### config.mk
export PLATFORM = ihp-sg13g2
export DESIGN_NAME = pixel_tap_mac_flat
export DESIGN_NICKNAME = d
export VERILOG_FILES = /design/src/rtl/pixel_tap_mac_pkg.sv /design/src/rtl/pixel_tap_mac_if.sv /design/src/rtl/pixel_tap_mac_mult.sv /design/src/rtl/pixel_tap_mac.sv /design/src/flat_wrapper.sv
export SDC_FILE = /design/constraint.sdc
export NUM_CORES = 1
export LEC_CHECK = 0
export ABC_CLOCK_PERIOD_IN_PS = 8000
export BUFFER_PORTS_ARGS = -buffer_cell sg13g2_buf_2
export CORE_MARGIN = 24
export CORE_UTILIZATION = 55
export CTS_BUF_LIST = sg13g2_buf_16
export DETAILED_ROUTE_END_ITERATION = 8
export PLACE_DENSITY = 0.73
export REMOVE_ABC_BUFFERS = 1
export SLEW_MARGIN = 20
export SYNTH_ARGS = -nofsm -noshare
export SYNTH_HDL_FRONTEND = slang
export SYNTH_SLANG_ARGS = --single-unit
### constraint.sdc
create_clock -name clk -period 8 [get_ports clk]
set_clock_uncertainty 0.15 [all_clocks]
set_input_delay 0 -clock clk [delete_from_list [all_inputs] [get_ports clk]]
set_output_delay 0 -clock clk [all_outputs]
set_load 0.01 [all_outputs]
### src/rtl/pixel_tap_mac_pkg.sv
// Shared fixed-point constants and FSM encoding for the tap MAC and the downstream clipper.
package pixel_tap_mac_pkg;

  localparam int FRAC_BITS  = 7;
  localparam int ROUND_BIAS = 64;
  localparam int COEF_ONE   = 128;

  localparam int DEF_PIX_W  = 8;
  localparam int DEF_COEF_W = 9;
  localparam int DEF_ACC_W  = 20;

  typedef enum logic {
    ACCUM = 1'b0,
    HOLD  = 1'b1
  } state_t;

endpackage

### src/rtl/pixel_tap_mac_if.sv
// Tap input stream plus result output stream of the pixel tap MAC.
interface pixel_tap_mac_if
  import pixel_tap_mac_pkg::*;
#(
  parameter int PIX_W  = DEF_PIX_W,
  parameter int COEF_W = DEF_COEF_W,
  parameter int ACC_W  = DEF_ACC_W
) ();

  logic              s_valid;
  logic              s_ready;
  logic [PIX_W-1:0]  s_pixel;
  logic [COEF_W-1:0] s_coef;
  logic              s_last;
  logic              m_valid;
  logic              m_ready;
  logic [ACC_W-1:0]  m_data;
  logic              m_err;

  // Driver side: produces taps, consumes results.
  modport master (
    output s_valid, s_pixel, s_coef, s_last, m_ready,
    input  s_ready, m_valid, m_data, m_err
  );

  // MAC side.
  modport slave (
    input  s_valid, s_pixel, s_coef, s_last, m_ready,
    output s_ready, m_valid, m_data, m_err
  );

endinterface

### src/rtl/pixel_tap_mac_mult.sv
// Combinational unsigned-pixel by signed-coefficient multiplier, sign-extended to ACC_W.
module pix_coef_mult #(
  parameter int PIX_W  = 8,
  parameter int COEF_W = 9,
  parameter int ACC_W  = 20
) (
  input  logic [PIX_W-1:0]         pixel,
  input  logic [COEF_W-1:0]        coef,
  output logic signed [ACC_W-1:0]  product
);

  localparam int PROD_W = PIX_W + COEF_W + 1;

  logic signed [PROD_W-1:0] pix_ext;
  logic signed [PROD_W-1:0] coef_ext;
  logic signed [PROD_W-1:0] prod_full;

  // Both operands widened to the full product width so the multiply is exact.
  assign pix_ext   = {{(PROD_W-PIX_W){1'b0}}, pixel};
  assign coef_ext  = {{(PROD_W-COEF_W){coef[COEF_W-1]}}, coef};
  assign prod_full = pix_ext * coef_ext;
  assign product   = ACC_W'(prod_full);

endmodule

### src/rtl/pixel_tap_mac.sv
// Serial multiply-accumulate over TAPS (pixel, coefficient) taps with a saturating sum
// and a single-entry result hold stage.
module pixel_tap_mac
  import pixel_tap_mac_pkg::*;
#(
  parameter int TAPS   = 4,
  parameter int PIX_W  = DEF_PIX_W,
  parameter int COEF_W = DEF_COEF_W,
  parameter int ACC_W  = DEF_ACC_W
) (
  input  logic           clk,
  input  logic           rst,
  pixel_tap_mac_if.slave bus
);

  localparam int CNT_W = (TAPS > 1) ? $clog2(TAPS) : 1;
  localparam logic [CNT_W-1:0]        LAST_IDX = CNT_W'(TAPS - 1);
  localparam logic signed [ACC_W-1:0] ACC_MAX  = {1'b0, {(ACC_W-1){1'b1}}};
  localparam logic signed [ACC_W-1:0] ACC_MIN  = {1'b1, {(ACC_W-1){1'b0}}};

  state_t state, next_state;

  logic [CNT_W-1:0]        tap_cnt;
  logic signed [ACC_W-1:0] acc;
  logic signed [ACC_W-1:0] product;
  logic signed [ACC_W-1:0] acc_base;
  logic signed [ACC_W:0]   wide_sum;
  logic signed [ACC_W-1:0] sat_sum;
  logic [ACC_W-1:0]        data_q;
  logic                    err_q;
  logic                    tap_fire;
  logic                    at_max;
  logic                    final_tap;

  pix_coef_mult #(
    .PIX_W  (PIX_W),
    .COEF_W (COEF_W),
    .ACC_W  (ACC_W)
  ) u_mult (
    .pixel   (bus.s_pixel),
    .coef    (bus.s_coef),
    .product (product)
  );

  assign bus.s_ready = (state == ACCUM);
  assign bus.m_valid = (state == HOLD);
  assign bus.m_data  = data_q;
  assign bus.m_err   = err_q;

  // The first tap of a sample restarts from zero, so a stale acc never leaks forward.
  always_comb begin
    tap_fire  = bus.s_valid && (state == ACCUM);
    at_max    = (tap_cnt == LAST_IDX);
    final_tap = bus.s_last || at_max;
    acc_base  = (tap_cnt == '0) ? '0 : acc;
    wide_sum  = {acc_base[ACC_W-1], acc_base} + {product[ACC_W-1], product};
    sat_sum   = wide_sum[ACC_W-1:0];
    if (wide_sum[ACC_W] != wide_sum[ACC_W-1]) begin
      sat_sum = wide_sum[ACC_W] ? ACC_MIN : ACC_MAX;
    end
  end

  always_comb begin
    next_state = state;
    case (state)
      ACCUM:   if (tap_fire && final_tap) next_state = HOLD;
      HOLD:    if (bus.m_ready)           next_state = ACCUM;
      default: next_state = ACCUM;
    endcase
  end

  always_ff @(posedge clk) begin
    if (rst) begin
      state   <= ACCUM;
      tap_cnt <= '0;
      acc     <= '0;
      data_q  <= '0;
      err_q   <= 1'b0;
    end else begin
      state <= next_state;
      if (tap_fire) begin
        acc <= sat_sum;
        if (final_tap) begin
          data_q  <= sat_sum;
          err_q   <= (bus.s_last != at_max);
          tap_cnt <= '0;
        end else begin
          tap_cnt <= tap_cnt + 1'b1;
        end
      end
    end
  end

endmodule
### src/flat_wrapper.sv
// flat-port wrapper written by rule: the top's interface ports become plain ports
module pixel_tap_mac_flat import pixel_tap_mac_pkg::*;
#(
  parameter int TAPS   = 4,
  parameter int PIX_W  = DEF_PIX_W,
  parameter int COEF_W = DEF_COEF_W,
  parameter int ACC_W  = DEF_ACC_W
)
  (clk, rst, bus_s_valid, bus_s_pixel, bus_s_coef, bus_s_last, bus_m_ready, bus_s_ready, bus_m_valid, bus_m_data, bus_m_err);
  pixel_tap_mac_if #(.PIX_W(PIX_W), .COEF_W(COEF_W), .ACC_W(ACC_W)) bus_i ();
  input  logic clk;
  input  logic rst;
  input wire logic [$bits(bus_i.s_valid)-1:0] bus_s_valid;
  input wire logic [$bits(bus_i.s_pixel)-1:0] bus_s_pixel;
  input wire logic [$bits(bus_i.s_coef)-1:0] bus_s_coef;
  input wire logic [$bits(bus_i.s_last)-1:0] bus_s_last;
  input wire logic [$bits(bus_i.m_ready)-1:0] bus_m_ready;
  output wire logic [$bits(bus_i.s_ready)-1:0] bus_s_ready;
  output wire logic [$bits(bus_i.m_valid)-1:0] bus_m_valid;
  output wire logic [$bits(bus_i.m_data)-1:0] bus_m_data;
  output wire logic [$bits(bus_i.m_err)-1:0] bus_m_err;
  assign bus_i.s_valid = bus_s_valid;
  assign bus_i.s_pixel = bus_s_pixel;
  assign bus_i.s_coef = bus_s_coef;
  assign bus_i.s_last = bus_s_last;
  assign bus_i.m_ready = bus_m_ready;
  assign bus_s_ready = bus_i.s_ready;
  assign bus_m_valid = bus_i.m_valid;
  assign bus_m_data = bus_i.m_data;
  assign bus_m_err = bus_i.m_err;
  pixel_tap_mac #(.TAPS(TAPS), .PIX_W(PIX_W), .COEF_W(COEF_W), .ACC_W(ACC_W)) u_core (.clk(clk), .rst(rst), .bus(bus_i));
endmodule
# Yosys cells after proc, flatten, opt, wreduce, memory -nomap -nowiden
# Index checks and enable logic that the tools add are counted.
# totals
inputBits,22
output_inout_bits,23
reg_bits,44
# op_classes
bitwise_logic,1
muxes,7
reduce_logical,5
multipliers,1
n_addsub,2
eq_ne,3
# ops
cell,count
$mux W20,3
$add A20 B18 Y21,1
$mul A9 B9 Y18,1
$add A2 B1 Y2 const B,1
$eq A2 B2 Y1 const B,1
$logic_and A1 B1 Y1,2
$logic_not A2 Y1,1
$mux W1,2
$mux W2,1
$ne A1 B1 Y1,2
$pmux W1 S2,1
$reduce_and A2 Y1,1
$logic_or A1 B1 Y1,1
$not A1 Y1,1

# Depth between registers and ports, before layout
# Gate-level depths: netlist of the first run.
# logic_depth
ltp_word,5
depth_mapped,22
mapped_depth_nobuf,17

# By module
# From an unflattened synthesis of the first run, not the netlist that was laid out.
# hier_totals
cells_unflattened,1053
area_unflattened_um2,12541.9
# modules_own_cells
module,n_inst,cells_per_inst,seq_area_each_um2,area_each_um2
pixel_tap_mac,1,465,2155.5,6344.4
pix_coef_mult,1,588,0.0,6197.5

# Least setup slack after synthesis of the first run
# OpenSTA, ideal clock, no wires.
# synth_timing
kind,reg-to-reg
start,register u_core.tap_cnt[0]
end,register u_core.acc[8]
period_less_slack_ps,2804
arrival_ps,2531
setup_slack_ps,5196
path_stages_with_launch,21
n_path_buf,3
required_ps,7728
path_cell_list,dfrbpq_1 -> buf_1 -> o21ai_1 -> or2_1 -> buf_1 -> a21o_1 -> nor2b_1 -> a221oi_1 -> or2_1 -> a21o_1 -> a21o_1 -> nand3_1 -> a22oi_1 -> and4_1 -> or4_1 -> nand3_1 -> a21oi_2 -> nand2b_2 -> buf_8 -> a221oi_1 -> nor2_1
# synth_between
elab_chain_len,5
elab_cells_between_ends,6
cone_classes,add/sub: 1; eq/ne: 1; mux: 3; reduce/logical: 1
# synth_lines
element,line,rtl
"start, declared",pixel_tap_mac.sv:23,logic [CNT_W-1:0] tap_cnt;
"start signal, assigned",pixel_tap_mac.sv:88,tap_cnt <= tap_cnt + 1'b1;
$logic_not A2 Y1 (*),pixel_tap_mac.sv:55,acc_base = (tap_cnt == '0) ? '0 : acc;
$mux W20 (*),pixel_tap_mac.sv:55,
$add A20 B18 Y21 (*),pixel_tap_mac.sv:56,"wide_sum = {acc_base[ACC_W-1], acc_base} + {product[ACC_W-1], product};"
$mux W20 / $ne A1 B1 Y1 (equally long branches),"pixel_tap_mac.sv:59, pixel_tap_mac.sv:58",
$mux W20 (*),pixel_tap_mac.sv:58,if (wide_sum[ACC_W] != wide_sum[ACC_W-1]) begin
"end signal, assigned",pixel_tap_mac.sv:82,acc <= sat_sum;
"end, declared",pixel_tap_mac.sv:24,logic signed [ACC_W-1:0] acc;
# Mark *: on every way between the ends. The rest lies on a longest branch, timed or not.
# A chain may end at the register's enable or synchronous reset.

# Worst setup path after layout of the first run
# layout_timing
start,input port bus_s_pixel[0]
end,register u_core.acc[0]
# layout_between
elab_chain_len,4
elab_cells_between_ends,5
cone_classes,add/sub: 1; mul: 1; eq/ne: 1; mux: 2
# layout_lines
element,line,rtl
"start, declared",flat_wrapper.sv:14,input wire logic [$bits(bus_i.s_pixel)-1:0] bus_s_pixel;
$mul A9 B9 Y18 (*),pixel_tap_mac_mult.sv:21,assign prod_full = pix_ext * coef_ext;
$add A20 B18 Y21 (*),pixel_tap_mac.sv:56,
$mux W20 / $ne A1 B1 Y1 (equally long branches),"pixel_tap_mac.sv:59, pixel_tap_mac.sv:58",
$mux W20 (*),pixel_tap_mac.sv:58,
# Marks and branches as above.

==> results of run 1 <==
## through the flow
step                cell area (µm²)  cells  worst slack [ns]  hold WS (ns)  util, %
global route                  12450   1071             3.813        0.1168    61.19
finish                        12450   1071             4.137       0.06351    61.19
CTS                           12450   1071             4.221       0.06876    61.19
global placement              11970   1055             4.156       0.01983    58.84
detailed placement            11970   1055             4.079       0.01230    58.84
floorplan                     11070    942             4.847      -0.09728        -
## per-layer routing
layer,vias up,GRT usage (%),wire length [µm]
Metal2,2983,21.17,12410
Metal4,4,0,803
Metal1,3539,-,-
Metal5,-,0,25
Metal3,157,12.26,9328
## logic make-up (layout without fill, tap and decap cells)
kind of cell           count (synthesis)  count (layout)
other                                  1              44
flip-flops                            44              44
XOR/XNOR                             138             138
AO/OA/AOI/OAI                        283             283
multiplexers                           6               6
buffers and inverters                106             154
AND/OR/NAND/NOR                      402             402
## cells in the final DEF (no fill, tap or decap), drive strengths merged, types with 6 or more instances in the layout
cell    instances
nand2         134
nor2b          13
nor3           26
dfrbpq         44
a221oi         21
xnor2          94
a21oi         102
and4            8
nand2b         19
and2           26
buf           122
a21o           28
nor2           73
tiehi          44
o21ai         102
xor2           44
nor4           12
and3            9
nand3          26
mux2            6
or2            24
a22oi          30
inv            29
nand4          17
## synth_stat cells (12+ instances only)
cell type  instances
a21o_1            28
a21oi_1           97
a221oi_1          21
a22oi_1           30
and2_1            26
buf_1             41
buf_2             17
buf_8             14
dfrbpq_1          44
inv_1             25
nand2_1          131
nand2b_1          18
nand3_1           26
nand4_1           17
nor2_1            73
nor2b_1           13
nor3_1            26
nor4_1            12
o21ai_1          102
or2_1             24
xnor2_1           94
xor2_1            44
## state kept, by name, indices dropped and copies added (netlist names)
signal              flops
u_core.bus.m_data      20
u_core.tap_cnt          2
u_core.acc             20
u_core.bus.m_valid      1
u_core.bus.m_err        1
## critical path, cell delays in order
cell	delay [ns]
buf_2	0.09
buf_1	0.15
a22oi_1	0.16
o21ai_1	0.27
buf_1	0.20
nand2_1	0.11
mux2_1	0.16
and4_1	0.09
nor4_1	0.33
a21o_1	0.16
a21o_1	0.12
nand3_1	0.16
a22oi_1	0.25
and4_1	0.22
or4_1	0.12
nand3_1	0.12
a21oi_2	0.09
buf_1	0.15
buf_1	0.20
buf_1	0.20
nand2_1	0.10
a21o_1	0.13
a221oi_1	0.14
## power by group
group	total, W	internal (W)	switching (W)
clock network	0.000234	0.000165	0.0000685
registers	0.000357	0.000342	0.0000148
logic	0.000572	0.000231	0.000341
## layout make-up
type / instances / area share (%)
flip-flops and latches: 44 / 17.32
inverters: 25 / 1.093
repair buffers: 116 / 7.624
multi-input cells: 829 / 67.94
clock buffers: 9 / 3.280
clock inverters: 4 / 0.1749
tie cells: 44 / 2.566
## what timing repair did
action | in CTS | in global routing
hold buffers | 3 | 0
resized for setup | 0 | 0
hold endpoints to repair | 7 | 0
## worst paths after layout
path / slack (ns) / cells past startpoint / to / start
max: 4.14 / 23 / u_core.acc[0]$_SDFFE_PP0P_ / bus_s_pixel[0]
min: 0.06 / 4 / u_core.acc[8]$_SDFFE_PP0P_ / bus_s_valid
max reg2reg: 4.33 / 19 / u_core.acc[0]$_SDFFE_PP0P_ / u_core.tap_cnt[0]$_SDFFE_PP0P_
min reg2reg: 0.14 / 2 / u_core.bus.m_data[9]$_SDFFE_PP0P_ / u_core.bus.m_data[9]$_SDFFE_PP0P_
==> reports/qor.txt, run 1 <==
Largest net degree at the start of global routing: 9
Vias per std cell: 6.240
Core area: 20340 µm²
Slew headroom: 84.53%
Max Clk Rate: 258.9 MHz
Compound-Gate Fraction of Synth Area: 24.55%
Worst EP required: 7.87 ns
Max-fanout violation count: 0
Detail Placement HPWL: 18.33 mm
Final Hold Viols: 0
CP Launch Type: input pin
Combined area of the multi-input logic cells: 8457 µm²
Synth area leader: dfrbpq_1
CTS clk-pin slew, worst paths: 0.02 ns
DRT iter0 DRCs: 401
Part of the cycle the worst path needs: 48.28%
Drt pass-1 iters: 5
Cells after Synth: 980
Share of layout cells above drive strength 1: 5.789%
Syn avg cell area: 11.91 µm²
Ys Warns: 1
Initial antenna violation count: 0
Hold Crit Class: in2reg
Pwr dens: 93.46 nW/µm²
Clock Latency Late Sink: 0.16 ns
Post-synthesis simple-gate area fraction: 29.83%
Critical path peak fanout: 8
Root Driver: buf_16
Crit end category: register
#FFs+latches synth: 44
Initial Util: 57.36%
Residual DRC count: 0
Grt ovf: 0
Pins over their slew limit: 0
First-pass GRT wire length: 37.22 mm
RSZ-0062 raised after global routing: false
Fill cells: 1188
Cts bufs inserted: 9
Routed Antenna Nets: 0
Row count: 37
DR WL/cell: 21.07 µm
# Max-Cap Violations: 0
Synth top area share: 18.47%
Synth unique cells: 33
Cell Area, Synth: 11670 µm²
Final setup viols: 0
Io pins: 45
Clock sink count: 44
Tot Pwr: 0.001163 W
Post-synthesis xor/xnor area fraction: 17.17%
Die Y: 193.7 µm
Clock Tree Buf Depth: 2
Largest family of logic cells by synthesized area: simple AND/OR/NAND/NOR gates
Setup tns final: 0 ns
Worst Setup Path Type: in2reg
Mux share of post-synthesis cell area: 0.9331%
Post-layout nets: 1091
Area contributors post-synth: dfrbpq_1 18%, xnor2_1 12%, nand2_1 8.1%
GPL Wtd Cong: 0.4594
Postcts setup bufs: 0
Status: completed
VDD IR max: 1.513 mV
Register area share after synthesis: 18.47%
Number of global-route vias before repair: 6427
WL final: 22.57 mm
Leakage: 541.2 nW
Post-synth top flop: dfrbpq_1
Tot GR Track Use: 8.113%
Die area: 37500 µm²
Vias: 6683
Htree depth: 3
IO buf count: 44
Die X: 193.7 µm
Worst Tran Pin Value: 0.3878 ns
Arr. time, crit path: 3.73 ns
Seq. cell area: 2156 µm²
P&R area growth vs syn: 6.671%
Fin crit period: 3.863 ns
Well Taps: 0
Antenna cells: 0
CTS tree: done
Note: power is estimated with default switching activity, not from simulation.
==> run 2, diff against run 1 <==
--- a/config.mk
+++ b/config.mk
@@ -5,7 +5,7 @@
 export SDC_FILE = /design/constraint.sdc
 export NUM_CORES = 1
 export LEC_CHECK = 0
-export ABC_CLOCK_PERIOD_IN_PS = 8000
+export ABC_CLOCK_PERIOD_IN_PS = 3900
 export BUFFER_PORTS_ARGS = -buffer_cell sg13g2_buf_2
 export CORE_MARGIN = 24
 export CORE_UTILIZATION = 55
==> constraint.sdc (replaced) <==
create_clock -name clk -period 3.9 [get_ports clk]
set_clock_uncertainty 0.15 [all_clocks]
set_input_delay 0 -clock clk [delete_from_list [all_inputs] [get_ports clk]]
set_output_delay 0 -clock clk [all_outputs]
set_load 0.01 [all_outputs]
==> reports/qor.txt, run 2 (synthesized netlist as in run 1, its figures left out) <==
Cts bufs inserted: 9
CTS tree: done
Pins over their slew limit: 0
Routed Antenna Nets: 0
Status: completed
Detail Placement HPWL: 18.51 mm
P&R area growth vs syn: 7.402%
CP max stage delay: 0.30 ns
DR WL/cell: 21.05 µm
Vias per std cell: 6.265
Worst EP required: 3.78 ns
Die Y: 193.7 µm
Share of layout cells above drive strength 1: 6.007%
Hold path startpoint: bus_s_valid
Well Taps: 0
Core area: 20340 µm²
Min-Delay Endpoint: u_core.acc[8]$_SDFFE_PP0P_
VDD IR max: 2.171 mV
Drt pass-1 iters: 5
Reg2Reg Depth: 19
Initial Util: 57.36%
Post-CTS sizing: 0
Placed instance count: 1064
R2r endpoint: u_core.acc[6]$_SDFFE_PP0P_
Most used cell, CP: buf_1
Initial antenna violation count: 0
CP bufs+invs: 6
Post-layout nets: 1102
Part of the cycle the worst path needs: 90.34%
Number of global-route vias before repair: 6462
IO buf count: 44
Setup tns final: 0 ns
Reg2reg setup slack: 0.47 ns
Htree depth: 3
Pwr dens: 191.3 nW/µm²
RSZ-0062 raised after global routing: false
Final Hold Viols: 0
Fin crit period: 3.523 ns
Post-route insts no fill: 1082
First-pass GRT wire length: 37.70 mm
Most frequent cells in the layout: 131 x nand2_1, 102 x o21ai_1, 97 x a21oi_1
Clock Latency Late Sink: 0.16 ns
Die area: 37500 µm²
Final setup viols: 0
Root Driver: buf_16
WL final: 22.78 mm
Worst Setup Path Type: in2reg
Max-fanout violation count: 0
Hold Crit Class: in2reg
Vias: 6779
Antenna cells: 0
Crit end category: register
Hold Path Stages: 4
Clock Tree Buf Depth: 2
Grt ovf: 0
Arr. time, crit path: 3.40 ns
Residual DRC count: 0
Critical Path, Cell by Cell: buf_2, buf_1, buf_1, buf_1, nand2_1, xnor2_1, xnor2_1, xnor2_1, xnor2_1, buf_1, a21oi_1, a22oi_1, and4_1, or4_1, nand3_1, a21oi_2, nand2b_2, buf_1, a22oi_1, a21oi_1
Clock sink count: 44
Io pins: 45
Reg2reg start: u_core.tap_cnt[0]$_SDFFE_PP0P_
Worst Tran Pin Value: 0.4023 ns
CP Launch Type: input pin
GPL Wtd Cong: 0.4531
DRT iter0 DRCs: 392
Leakage: 536.7 nW
Critical path peak fanout: 8
Slowest-stage cell, CP: xnor2_1
Tot GR Track Use: 8.189%
# Max-Cap Violations: 0
Row count: 37
Commonest non-fill, non-tap cell in the layout: nand2_1
CTS clk-pin slew, worst paths: 0.02 ns
Largest net degree at the start of global routing: 9
Die X: 193.7 µm
Max Clk Rate: 283.8 MHz
CP top delay family: buffers and inverters
Slew headroom: 83.96%
-- run 2: changes by cell type in the layout (fill, tap and decap cells not counted) --
cell,previous run,this run
buf_1,69,77
buf_2,44,47
-- run 2: through the flow --
step	utilization [%]	hold WS (ns)	worst slack, ns	power [W]	instance area, µm²
CTS	61.54	0.09898	0.4442	0.002391	12520
floorplan	-	-0.09728	0.7473	0.001623	11070
detailed placement	59.18	0.05131	0.2923	0.001895	12040
global route	61.61	0.1138	0.02032	0.002554	12530
finish	61.61	0.09953	0.3769	0.002398	12530
global placement	59.18	0.05870	0.3350	0.001891	12040
-- run 2: final cells by class --
class / instances / area, µm²
clock inverter: 4 / 21.77
inverter: 25 / 136.1
multi-input combinational: 829 / 8457
sequential: 44 / 2156
clock buffer: 9 / 408.2
fill: 1162 / 7809
tie: 44 / 319.3
timing repair buffer: 127 / 1034
-- run 2: what timing repair did --
item / 4_1_cts / 5_1_grt
setup buffers: 0 / 2
hold endpoints to repair: 10 / 0
hold buffers: 3 / 0
setup endpoints to repair: 0 / 1
-- run 2: worst max path at each step --
stage / from / to / cells past startpoint / slack (ns)
2_1_floorplan: u_core.tap_cnt[0]$_SDFFE_PP0P_ / u_core.bus.m_data[0]$_SDFFE_PP0P_ / 16 / 0.75
3_3_place_gp: bus_s_pixel[1] / u_core.acc[7]$_SDFFE_PP0P_ / 20 / 0.33
3_5_place_dp: bus_s_pixel[1] / u_core.bus.m_data[2]$_SDFFE_PP0P_ / 20 / 0.29
4_1_cts: bus_s_pixel[1] / u_core.acc[6]$_SDFFE_PP0P_ / 20 / 0.44
5_1_grt: bus_s_coef[1] / u_core.acc[6]$_SDFFE_PP0P_ / 22 / 0.02
6_report: bus_s_coef[1] / u_core.acc[6]$_SDFFE_PP0P_ / 20 / 0.38
-- run 2: metal layers --
metal	global-route usage (%)	wire length [µm]	vias to the layer above	part of all wire (%)
Metal3	12.22	9358	168	41
Metal2	21.57	12600	3041	55
Metal5	0	11	-	0.048
Metal1	-	-	3566	-
Metal4	0.01200	814	4	3.6
-- run 2: worst register-to-register path, stage delays in order (launching register included) --
cell	delay (ns)
dfrbpq_1	0.24
or2_1	0.21
buf_1	0.15
buf_1	0.17
nand3_1	0.10
a21oi_1	0.08
and4_1	0.18
or2_1	0.11
a21oi_2	0.07
o21ai_1	0.15
nand3_1	0.20
a22oi_1	0.23
and4_1	0.22
or4_1	0.12
nand3_1	0.13
a21oi_2	0.18
nand2b_2	0.17
buf_1	0.19
a22oi_1	0.13
a21oi_1	0.11
-- run 2: power by group --
part / total (W) / switching [W] / internal (W)
clock network: 0.000483 / 0.000144 / 0.000338
registers: 0.000734 / 0.0000311 / 0.000703
logic: 0.00118 / 0.000703 / 0.000478
==> run 3, diff against run 2 <==
--- a/config.mk
+++ b/config.mk
@@ -5,12 +5,13 @@
 export SDC_FILE = /design/constraint.sdc
 export NUM_CORES = 1
 export LEC_CHECK = 0
-export ABC_CLOCK_PERIOD_IN_PS = 3900
+export ABC_CLOCK_PERIOD_IN_PS = 3600
 export BUFFER_PORTS_ARGS = -buffer_cell sg13g2_buf_2
 export CORE_MARGIN = 24
 export CORE_UTILIZATION = 55
 export CTS_BUF_LIST = sg13g2_buf_16
 export DETAILED_ROUTE_END_ITERATION = 8
+export MAX_ROUTING_LAYER = Metal4
 export PLACE_DENSITY = 0.73
 export REMOVE_ABC_BUFFERS = 1
 export SLEW_MARGIN = 20
==> constraint.sdc (replaced) <==
create_clock -name clk -period 3.6 [get_ports clk]
set_clock_uncertainty 0.15 [all_clocks]
set_input_delay 0 -clock clk [delete_from_list [all_inputs] [get_ports clk]]
set_output_delay 0 -clock clk [all_outputs]
set_load 0.01 [all_outputs]
==> reports/qor.txt, run 3 (synthesized netlist as in run 1, its figures left out) <==
CP Launch Type: input pin
IO buf count: 44
Clock Tree Buf Depth: 2
Slew headroom: 85.47%
Final Hold Viols: 0
Htree depth: 3
Largest net degree at the start of global routing: 9
Detail Placement HPWL: 18.61 mm
Most frequent cells in the layout: 131 x nand2_1, 102 x o21ai_1, 96 x a21oi_1
Leakage: 523.6 nW
Reg2Reg Depth: 18
Max-fanout violation count: 0
Well Taps: 0
Die Y: 193.7 µm
Share of layout cells above drive strength 1: 6.460%
Worst EP required: 3.49 ns
VDD IR max: 3.304 mV
RSZ-0062 raised after global routing: false
Die X: 193.7 µm
Reg2reg setup slack: 0.29 ns
Row count: 37
Root Driver: buf_16
GPL Wtd Cong: 0.5723
Combined area of the multi-input logic cells: 8473 µm²
Crit end category: register
# Max-Cap Violations: 0
Initial antenna violation count: 0
Reg2reg start: u_core.tap_cnt[0]$_SDFFE_PP0P_
Cts bufs inserted: 9
Status: completed
Part of the cycle the worst path needs: 92.15%
Commonest non-fill, non-tap cell in the layout: nand2_1
Tot GR Track Use: 11.37%
DR WL/cell: 20.95 µm
Initial Util: 57.36%
Die area: 37500 µm²
Core area: 20340 µm²
Drt pass-1 iters: 5
Number of global-route vias before repair: 6541
Residual DRC count: 0
Grt ovf: 0
Setup tns final: 0 ns
Critical path peak fanout: 8
Pwr dens: 206.5 nW/µm²
Worst Setup Path Type: in2reg
Place WS: 0.1331 ns
Vias: 6846
Routed Antenna Nets: 0
CTS clk-pin slew, worst paths: 0.02 ns
Seq. cell area: 2156 µm²
Clock sink count: 44
Antenna cells: 0
Post-layout nets: 1119
Crit path from: bus_s_coef[0]
P&R area growth vs syn: 8.739%
Final setup viols: 0
Pins over their slew limit: 0
Vias per std cell: 6.229
Io pins: 45
First-pass GRT wire length: 37.68 mm
Hold Crit Class: in2reg
Max Clk Rate: 301.4 MHz
R2r endpoint: u_core.bus.m_data[12]$_SDFFE_PP0P_
DRT iter0 DRCs: 399
WL final: 23.02 mm
Clock Latency Late Sink: 0.16 ns
CTS tree: done
Hold WS: 0.01478 ns
Worst Tran Pin Value: 0.3642 ns
Fill cells: 1195
Arr. time, crit path: 3.21 ns
Final WS setup: 0.2825 ns
CP Capture Point: u_core.bus.m_data[12]$_SDFFE_PP0P_
Fin crit period: 3.317 ns
-- run 3: changes by cell type in the layout (fill, tap and decap cells not counted), sizes merged --
| cell | delta |
|---|---|
| buf | +16 |
| dlygate4sd3 | +1 |
-- run 3: critical path, cell delays in order --
cell and delay, ns:
buf_2 0.10, buf_1 0.17, nand2_1 0.15, o21ai_1 0.21, or2_1 0.17, a21oi_2 0.10
a221oi_1 0.17, xor2_1 0.15, xnor2_1 0.16, xor2_1 0.20, nand3_1 0.17, buf_1 0.12
o21ai_1 0.09, and4_1 0.22, or4_1 0.13, nand3_1 0.12, a21oi_2 0.18, nand2b_2 0.17
buf_1 0.17, a22oi_1 0.14, a21oi_1 0.10
-- run 3: cell type report --
cell class,count,share of cell area [%]
inverter,25,1.073
timing repair buffer,144,9.252
clock buffer,9,3.218
sequential,44,16.99
clock inverter,4,0.1716
multi-input combinational,829,66.78
tie,44,2.517
-- run 3: how the worst min path moves through the flow --
stage                 from                             end  depth (start not counted)
2_1_floorplan          rst      u_core.acc[1]$_SDFFE_PP0P_                          1
3_3_place_gp           rst   u_core.bus.m_valid$_SDFF_PP0_                          2
3_5_place_dp           rst   u_core.bus.m_valid$_SDFF_PP0_                          2
4_1_cts        bus_s_valid  u_core.tap_cnt[1]$_SDFFE_PP0P_                          4
5_1_grt        bus_s_valid  u_core.tap_cnt[1]$_SDFFE_PP0P_                          4
6_report       bus_s_valid  u_core.tap_cnt[1]$_SDFFE_PP0P_                          4
-- run 3: metrics by stage --
stage	instance area (µm²)	cells	util (%)	total power, W
after CTS	12600	1089	61.92	0.002602
after detailed placement	12100	1072	59.49	0.002065
after global routing	12690	1099	62.38	0.002795
after floorplan	11070	942	-	0.001759
final	12690	1099	62.38	0.002620
after global placement	12100	1072	59.49	0.002048
-- run 3: routing by layer --
layer | global-route usage, % | wire (µm) | up-vias
Metal4 | 0.04798 | 897 | 0
Metal3 | 12.41 | 9651 | 182
Metal1 | - | - | 3604
Metal2 | 21.35 | 12470 | 3060
Metal5 | - | 0 | -
-- run 3: timing repair --
item	in CTS	in global routing
hold buffers	4	0
setup buffers	0	10
endpoints found under the hold margin	4	0
setup endpoints to repair	0	32
resized for setup	0	2
-- run 3: power breakdown --
group	switching, W	internal (W)
Combinational	0.000767	0.000535
Clock	0.000157	0.000366
Sequential	0.0000340	0.000761
Total	0.000958	0.00166
